===== src/rtl/scroll_window_select.sv =====
// W-digit display window over an N-digit character buffer: cursor-follow, home and marquee.
// Optional end-of-scroll dwell enabled with `define MARQUEE_PAUSE_EN.
module scroll_window_select #(
   parameter int DIGIT_W     = 4,
   parameter int NUM_DIGITS  = 21,
   parameter int WIN_DIGITS  = 8,
   parameter int IDX_W       = 5,
   parameter int PAUSE_TICKS = 3
) (
   input  logic                          clk,
   input  logic                          rst_n,
   input  logic [NUM_DIGITS*DIGIT_W-1:0] buf_in,
   input  logic [IDX_W-1:0]              cursor,
   input  logic                          edit_en,
   input  logic                          auto_en,
   input  logic                          tick,
   output logic [WIN_DIGITS*DIGIT_W-1:0] win_out,
   output logic [IDX_W-1:0]              win_base,
   output logic [IDX_W-1:0]              cursor_rel,
   output logic                          cursor_vis
);

   localparam int WOUT   = WIN_DIGITS * DIGIT_W;
   localparam int HOME_I = NUM_DIGITS - WIN_DIGITS;

   localparam logic [IDX_W-1:0] HOME_B = IDX_W'(HOME_I);
   localparam logic [IDX_W:0]   LAST_X = (IDX_W+1)'(NUM_DIGITS - 1);
   localparam logic [IDX_W:0]   SPAN_X = (IDX_W+1)'(WIN_DIGITS - 1);

   if (WIN_DIGITS < 1 || WIN_DIGITS > NUM_DIGITS) begin : g_bad_win
      $error("scroll_window_select: WIN_DIGITS out of range");
   end
   if ((2 ** IDX_W) < NUM_DIGITS) begin : g_bad_idx
      $error("scroll_window_select: IDX_W too narrow");
   end
   if (PAUSE_TICKS < 0) begin : g_bad_pause
      $error("scroll_window_select: PAUSE_TICKS negative");
   end

   typedef enum logic [1:0] {
      ST_HOME,
      ST_FOLLOW,
      ST_MARQUEE
   } state_t;

   state_t state_q, state_d;

   logic [IDX_W-1:0] base_q, base_d;
   logic [IDX_W-1:0] rel_q, rel_d;
   logic [WOUT-1:0]  win_q, win_d;

   logic [IDX_W:0] base_x;
   logic [IDX_W:0] cur_x;
   logic [IDX_W:0] c_x;
   logic [IDX_W:0] hi_x;
   logic           move_ok;

   // edit_en wins over auto_en, so priority rather than unique.
   always_comb begin
      state_d = ST_HOME;
      priority case (1'b1)
         edit_en: state_d = ST_FOLLOW;
         auto_en: state_d = ST_MARQUEE;
         default: state_d = ST_HOME;
      endcase
   end

`ifdef MARQUEE_PAUSE_EN
   localparam int CNT_W = (PAUSE_TICKS < 1) ? 1 : $clog2(PAUSE_TICKS + 1);
   localparam logic [CNT_W-1:0] PAUSE_C = CNT_W'(PAUSE_TICKS);

   logic [CNT_W-1:0] cnt_q, cnt_d, cnt_cur;
   logic             at_end;
   logic             dwell;

   // Count held ticks at either end of the scroll range.
   always_comb begin
      cnt_cur = (state_q == ST_MARQUEE) ? cnt_q : '0;
      at_end  = (base_q == '0) || (base_q == HOME_B);
      dwell   = at_end && (cnt_cur < PAUSE_C);
      move_ok = !dwell;
      cnt_d   = cnt_cur;
      if (state_d != ST_MARQUEE) begin
         cnt_d = '0;
      end else if (tick) begin
         if (dwell) begin
            cnt_d = cnt_cur + CNT_W'(1);
         end else begin
            cnt_d = '0;
         end
      end
   end

   always_ff @(posedge clk or negedge rst_n) begin
      if (!rst_n) begin
         cnt_q <= '0;
      end else begin
         cnt_q <= cnt_d;
      end
   end
`else
   assign move_ok = 1'b1;
`endif

   always_comb begin
      base_x = {1'b0, base_q};
      cur_x  = {1'b0, cursor};
      c_x    = (cur_x > LAST_X) ? LAST_X : cur_x;
      hi_x   = base_x + SPAN_X;
      base_d = base_q;
      unique case (state_d)
         ST_FOLLOW: begin
            if (c_x > hi_x) begin
               base_d = IDX_W'(c_x - SPAN_X);
            end else if (c_x < base_x) begin
               base_d = IDX_W'(c_x);
            end else begin
               base_d = base_q;
            end
         end
         ST_MARQUEE: begin
            if (tick && move_ok) begin
               base_d = (base_q < HOME_B) ? base_q + IDX_W'(1) : '0;
            end
         end
         default: base_d = HOME_B;
      endcase
   end

   // Window slice is taken from the buffer presented this cycle.
   always_comb begin
      rel_d = '0;
      if (state_d == ST_FOLLOW) begin
         rel_d = IDX_W'(c_x - {1'b0, base_d});
      end
      win_d = WOUT'(buf_in >> (int'(base_d) * DIGIT_W));
   end

   always_ff @(posedge clk or negedge rst_n) begin
      if (!rst_n) begin
         state_q <= ST_HOME;
      end else begin
         state_q <= state_d;
      end
   end

   always_ff @(posedge clk or negedge rst_n) begin
      if (!rst_n) begin
         base_q <= HOME_B;
         rel_q  <= '0;
         win_q  <= '0;
      end else begin
         base_q <= base_d;
         rel_q  <= rel_d;
         win_q  <= win_d;
      end
   end

   assign win_out    = win_q;
   assign win_base   = base_q;
   assign cursor_rel = rel_q;
   assign cursor_vis = (state_q == ST_FOLLOW);

endmodule

===== config.mk =====
export PLATFORM = ihp-sg13g2
export DESIGN_NAME = scroll_window_select
export DESIGN_NICKNAME = d
export VERILOG_FILES = /design/src/rtl/scroll_window_select.sv
export SDC_FILE = /design/constraint.sdc
export NUM_CORES = 1
export LEC_CHECK = 0
export BUFFER_PORTS_ARGS = -buffer_cell sg13g2_buf_2
export CAP_MARGIN = 20
export CORE_AREA = 20 20 164 167
export CTS_BUF_LIST = sg13g2_buf_8 sg13g2_buf_16
export DETAILED_ROUTE_END_ITERATION = 8
export DIE_AREA = 0 0 184 187
export PLACE_DENSITY = 0.69
export SYNTH_ARGS = -nofsm -noshare
export SYNTH_HDL_FRONTEND = slang
export SYNTH_SLANG_ARGS = --single-unit

===== constraint.sdc =====
create_clock -name clk -period 2.8 [get_ports clk]
set_input_delay 0.28 -clock clk [delete_from_list [all_inputs] [get_ports clk]]
set_output_delay 0.28 -clock clk [all_outputs]
set_load 0.005 [all_outputs]

==> impl_metrics.tcl, run 1 <==
set metrics [dict create \
    status "complete, no violations" \
    cts_setup_buffers 0 \
    fin_crit_sh_pct 90.44 \
    finalWorstSetupSlack_ns 0.2677 \
    final_cell_mix "145 x buf_2, 85 x mux2_1, 63 x buf_1" \
    syn_avg_cell_area_um2 16.44 \
    drv_fanout 0 \
    p_total_mw 4.741 \
    required_ns 2.84 \
    timing.rr.end "win_out[0]$_DFF_PN0_" \
    final_area_um2 9941 \
    tap_cells 0 \
    skew_ns 0.001889 \
    cts_tree "done" \
    hold_violations 0 \
    path_class "register to register" \
    pwr-share-seq_pct 27.5 \
    pre_cts_ws_ns 0.1341 \
    fmax_ghz 0.3949 \
    port_buffers 134 \
    wl_per_cell_um 32.28 \
    power_density_nw_per_um2 476.9 \
    ff2ff_setup_slack_ns 0.27 \
    die_h_um 187 \
    seq_area_frac_synth_pct 24.03 \
    first_global_vias 4988 \
    nets 788 \
    antenna_found_initial 0 \
    final_common_cell "buf_2" \
    rr_startpoint "win_base[0]$_DFF_PN1_" \
    fin_crit_ns 2.532 \
    dp_hpwl_mm 19.38 \
    cts_buffers 9 \
    rsz0062_at_grt "no" \
    worstPathCellList "buf_1, nand2b_1, mux2_1, o21ai_1, nand4_1, nand2_1, a21o_1, a21o_1, buf_1, buf_1, buf_1, nand3b_1, o21ai_1, a21oi_1" \
    p_int_mw 3.059 \
    setup_violations 0 \
    p_leak_nw 727.9 \
    p_sw_mw 1.681 \
    post_cts_resized 0 \
    cap_violations 0 \
    critPathMostFrequentCell "buf_1" \
    vdd_drop_max_v 0.007489 \
    crit_buf_inv 4 \
    hp-class "primary input to asynchronous set/reset pin" \
    clock_latency_ns 0.17 \
    cpPeakStageDelay_ns 0.26 \
    die_x_um 184 \
    grt_pass1_wl_mm 33.82 \
    drive_gt1_share_pct 24.07 \
    path_clk_slew_ns 0.03 \
    design.core.area_um2 20620 \
    crit_slowest_cell "buf_1" \
    power_frac_clock_pct 8.2 \
    initial_utilization_pct 41.54 \
    cts-htree-levels 3 \
    syn_area_um2 8564 \
    swShare_pct 35.45 \
    num-fill-cells 1220 \
    dr_total_vias 4769 \
    cts_root_buf "buf_8" \
    grt_max_degree 9 \
    rows 38 \
    placed_area_um2 9696 \
    endpoint_kind "register" \
    ant_nets 0 \
    drtIter0Drc 502 \
    areaGrowthSynthToFinish_pct 16.08 \
    first_pass_iters 5 \
    maxSlewHeadroom_pct 89.03 \
    cp_max_fo 6 \
    die_area_um2 34410 \
    dp.cells 683 \
    instances_no_fill 698 \
    cp-start-kind "register" \
    setup_tns_ns 0 \
    clockBufferDepth 2 \
    ctsHoldBuffers 0 \
    p_comb_share_pct 64.3 \
    ios 137 \
    slew_viol_final 0 \
    grt-ovfl-total 0 \
    cp_top_family "buffers and inverters" \
    ys_ff_latch 42 \
    routed_via_density 6.832 \
    rr_worst_depth 14 \
    worstMarginPinSlew_ns 0.2751 \
    track_usage_pct 8.633 \
    drc 0 \
    synth_warnings 1 \
    gp_congestion 0.5823 \
    n_antenna_cell 0 \
    synthCells 521 \
    ys_types 37 \
    crit_arrival_ns 2.57 \
    cts_sinks 42 \
    wirelength_mm 22.53 \
]
-- through the flow --
stage / hold slack, ns / utilization, %
after CTS: 0.2817 / 48.22
after floorplan: 0.3122 / -
after detailed placement: 0.4652 / 47.03
after global routing: 0.2764 / 48.22
final: 0.2923 / 48.22
after global placement: 0.4677 / 47.03
-- cell usage after synthesis (all sizes together) --
cell	instances	share of area, %
mux2	87	18
buf	52	8.8
nand2	46	3.9
dfrbpq	42	24
nor2	40	3.4
a21oi	37	3.9
mux4	36	16
o21ai	34	3.6
a22oi	32	4.1
inv	22	1.5
nand3	13	1.4
a221oi	12	2.0
nor2b	11	1.3
and2	10	1.1
nor3	9	0.95
a21o	7	1.0
nand2b	5	0.53
nor4	5	0.76
xnor2	5	0.85
xor2	5	0.85
nand4	3	0.38
and3	2	0.30
nand3b	2	0.30
and4	1	0.17
or2	1	0.11
or3	1	0.15
tielo	1	0.085
-- per-layer routing --
metal   up-vias  routed length (um)  track usage (%)
Metal1     2356                   -                -
Metal2     2237               10720            20.52
Metal3      173               11000            14.68
Metal4        3                 787          0.02690
Metal5        -                  26                0
-- power groups by stage --
| stage | Sequential, mW | Clock, mW | Combinational, mW |
|---|---|---|---|
| after global placement | 1.32 | 0 | 2.95 |
| after floorplan | 1.29 | 0 | 2.34 |
| after global routing | 1.32 | 0.416 | 3.28 |
| after detailed placement | 1.31 | 0 | 3.01 |
| after CTS | 1.31 | 0.397 | 3.02 |
| final | 1.30 | 0.391 | 3.05 |
-- final cells by class --
cell class | instances | area, um^2 | area share [%]
multi-input combinational | 404 | 5612 | 56.45
timing repair buffer | 213 | 1882 | 18.93
inverter | 22 | 130.6 | 1.314
clock buffer | 9 | 212.3 | 2.135
clock inverter | 6 | 32.66 | 0.3285
tie | 2 | 14.52 | 0.1460
sequential | 42 | 2058 | 20.70
-- cell families (layout without fill, tap and decap cells) --
kind of cell	after synthesis	count (layout)	share of synthesized area [%]
AO/OA/AOI/OAI	122	122	14.65
XOR/XNOR	10	10	1.695
buffers and inverters	74	250	10.36
flip-flops	42	42	24.03
multiplexers	123	123	34.50
other	1	2	0.08476
AND/OR/NAND/NOR	149	149	14.68
-- flip-flops by register name, indices dropped and copies added (netlist names) --
name and cells:
state_q 2, cursor_rel 3, win_base 5, win_out 32
-- worst max-delay path by stage --
stage / cells past startpoint / startpoint / end
after floorplan: 15 / cursor[4] / win_out[3]$_DFF_PN0_
after global placement: 16 / cursor[3] / win_out[10]$_DFF_PN0_
after detailed placement: 14 / cursor[2] / win_out[16]$_DFF_PN0_
after CTS: 14 / win_base[0]$_DFF_PN1_ / win_out[16]$_DFF_PN0_
after global routing: 15 / win_base[0]$_DFF_PN1_ / win_out[10]$_DFF_PN0_
final: 14 / win_base[0]$_DFF_PN1_ / win_out[0]$_DFF_PN0_
Note: power is estimated with default switching activity, not from simulation.
==> inputs of run 2 (changes only) <==
--- a/config.mk
+++ b/config.mk
@@ -5,13 +5,14 @@
 export SDC_FILE = /design/constraint.sdc
 export NUM_CORES = 1
 export LEC_CHECK = 0
+export ABC_AREA = 1
 export BUFFER_PORTS_ARGS = -buffer_cell sg13g2_buf_2
 export CAP_MARGIN = 20
-export CORE_AREA = 20 20 164 167
+export CORE_AREA = 20 20 154 157
 export CTS_BUF_LIST = sg13g2_buf_8 sg13g2_buf_16
 export DETAILED_ROUTE_END_ITERATION = 8
-export DIE_AREA = 0 0 184 187
-export PLACE_DENSITY = 0.69
+export DIE_AREA = 0 0 174 177
+export PLACE_DENSITY = 0.87
 export SYNTH_ARGS = -nofsm -noshare
 export SYNTH_HDL_FRONTEND = slang
 export SYNTH_SLANG_ARGS = --single-unit
==> impl_metrics.tcl, run 2 <==
set metrics [dict create \
    die_area_um2 30800 \
    final_cell_mix "340 x nand3_1, 248 x nand2_1, 137 x buf_2" \
    drv_fanout 0 \
    drtIter0Drc 576 \
    clockBufferDepth 2 \
    synth.largest_area_cell "nand3_1" \
    tap_cells 0 \
    crit_arrival_ns 2.47 \
    nets 1219 \
    maxSlewHeadroom_pct 83.82 \
    drc 0 \
    ctsHoldBuffers 0 \
    setup_violations 0 \
    hold_violations 0 \
    synth_top_area_share_pct 30.24 \
    synth_area_leaders "nand3_1 30%, dfrbpq_1 20%, nand2_1 18%" \
    routed_via_density 6.281 \
    endpoint_kind "register" \
    initial_utilization_pct 57.77 \
    num-fill-cells 1042 \
    rr_startpoint "win_base[1]$_DFF_PN0_" \
    cp_max_fo 8 \
    crit_start "win_base[1]$_DFF_PN0_" \
    ys_top_cells_by_count "340 x nand3_1, 248 x nand2_1, 67 x inv_1" \
    port_buffers 134 \
    grt_pass1_wl_mm 42.35 \
    cp-start-kind "register" \
    antenna_found_initial 0 \
    power_density_nw_per_um2 479.1 \
    worstMarginPinSlew_ns 0.4056 \
    drive_gt1_share_pct 17.01 \
    setup_tns_ns 0 \
    dp_hpwl_mm 22.93 \
    ys_ff_latch 42 \
    ios 137 \
    wirelength_mm 27.03 \
    vdd_drop_max_v 0.009369 \
    cts_tree "done" \
    gp_congestion 0.5836 \
    yosysMostFrequentCell "nand3_1" \
    fin_crit_sh_pct 86.29 \
    first_pass_iters 5 \
    first_global_vias 6880 \
    syn_area_um2 10200 \
    die_h_um 177 \
    required_ns 2.85 \
    cts_buffers 9 \
    rr_worst_depth 21 \
    seq_area_frac_synth_pct 20.17 \
    post_cts_resized 0 \
    cts_setup_buffers 0 \
    grt-ovfl-total 0 \
    hp-class "primary input to register" \
    fin_util_pct 64.25 \
    path_clk_slew_ns 0.03 \
    dr_total_vias 7091 \
    ant_nets 0 \
    synthCells 944 \
    cts_root_buf "buf_8" \
    track_usage_pct 11.77 \
    ys_types 30 \
    rows 35 \
    multi_input_area_um2 6566 \
    cts-htree-levels 3 \
    hold_ws_ns 0.2484 \
    synth_warnings 1 \
    fin_crit_ns 2.416 \
    status "complete, no violations" \
    clock_latency_ns 0.17 \
    fmax_ghz 0.4139 \
    cap_violations 0 \
    n_antenna_cell 0 \
    ff_latch_area_um2 2058 \
    die_x_um 174 \
    endpoint "win_out[19]$_DFF_PN0_" \
    p_leak_nw 443.3 \
    cts_sinks 42 \
    synthFlopType "dfrbpq_1" \
    skew_ns 0.004543 \
    ff2ff_setup_slack_ns 0.38 \
    slew_viol_final 0 \
    rsz0062_at_grt "no" \
    final_area_um2 11340 \
    areaGrowthSynthToFinish_pct 11.23 \
    largest_reg_flops 32 \
    timing.rr.end "win_out[19]$_DFF_PN0_" \
    wl_per_cell_um 23.94 \
    grt_max_degree 9 \
    design.core.area_um2 17650 \
    path_class "register to register" \
    final_common_cell "nand3_1" \
    placed_area_um2 11100 \
    syn_avg_cell_area_um2 10.80 \
]
## run 2: cell types whose count changed in the layout (fill, tap and decap cells not counted), sizes merged, moves of 27 or more
| cell | change |
|---|---|
| a22oi | -30 |
| mux4 | -36 |
| nand2 | +225 |
| nor2 | -27 |
| buf | +32 |
| nand3 | +327 |
| inv | +52 |
| mux2 | -87 |
## run 2: logic make-up (layout without fill, tap and decap cells)
family / count (synthesis) / in the layout / synth area share [%]
compound gates: 70 / 70 / 6.742
flops: 42 / 42 / 20.17
buf+inv: 150 / 334 / 15.37
other cells: 1 / 2 / 0.07116
simple gates: 674 / 674 / 56.65
xor+xnor: 7 / 7 / 0.9963
## run 2: power breakdown
part / internal, mW / switching, mW / total [mW]
Combinational: 1.38 / 2.31 / 3.69
Clock: 0.243 / 0.174 / 0.417
Sequential: 1.25 / 0.0760 / 1.33
## run 2: cell type report
type | instances | share of cell area, %
multi-input combinational | 751 | 57.89
sequential | 42 | 18.14
timing repair buffer | 245 | 17.87
inverter | 74 | 3.823
clock buffer | 9 | 1.871
clock inverter | 6 | 0.2879
tie | 2 | 0.1280
## run 2: worst min path at each step
| stage | from | to | depth (start not counted) |
|---|---|---|---|
| 2_1_floorplan | edit_en | state_q[0]$_DFF_PN0_ | 0 |
| 3_3_place_gp | edit_en | state_q[0]$_DFF_PN0_ | 1 |
| 5_1_grt | edit_en | state_q[0]$_DFF_PN0_ | 1 |
| 3_5_place_dp | edit_en | state_q[0]$_DFF_PN0_ | 1 |
| 6_report | edit_en | state_q[0]$_DFF_PN0_ | 1 |
| 4_1_cts | edit_en | state_q[0]$_DFF_PN0_ | 1 |
## run 2: critical path, stage by stage (launching register included)
cell      delay, ns
dfrbpq_1       0.23
inv_2          0.05
nand3_1        0.13
xnor2_1        0.13
inv_1          0.05
a22oi_1        0.07
nand2_1        0.08
nand2_2        0.04
nand2_2        0.05
nand2_2        0.08
nor2b_2        0.04
nor2b_1        0.07
nand2_2        0.16
nand2_2        0.13
buf_1          0.19
buf_1          0.20
nand2_1        0.13
nand3_1        0.09
nand3_1        0.12
nand3_1        0.07
nand3_1        0.13
nand2_1        0.06
## run 2: stage by stage
| step | total power, mW | instances | worst slack [ns] |
|---|---|---|---|
| 2_1_floorplan | 4.253 | 945 | 0.9800 |
| 3_3_place_gp | 4.882 | 1114 | 0.2795 |
| 3_5_place_dp | 4.942 | 1114 | 0.2994 |
| 4_1_cts | 5.370 | 1129 | 0.4418 |
| 5_1_grt | 5.893 | 1129 | 0.1975 |
| 6_report | 5.434 | 1129 | 0.3837 |
## run 2: per-layer routing
layer	part of all wire, %	track usage [%]	vias to the layer above	routed length, um
Metal3	45	18.21	360	12110
Metal2	48	29.95	3194	12900
Metal5	0.052	0	-	14
Metal1	-	-	3531	-
Metal4	7.4	0.4482	6	2011
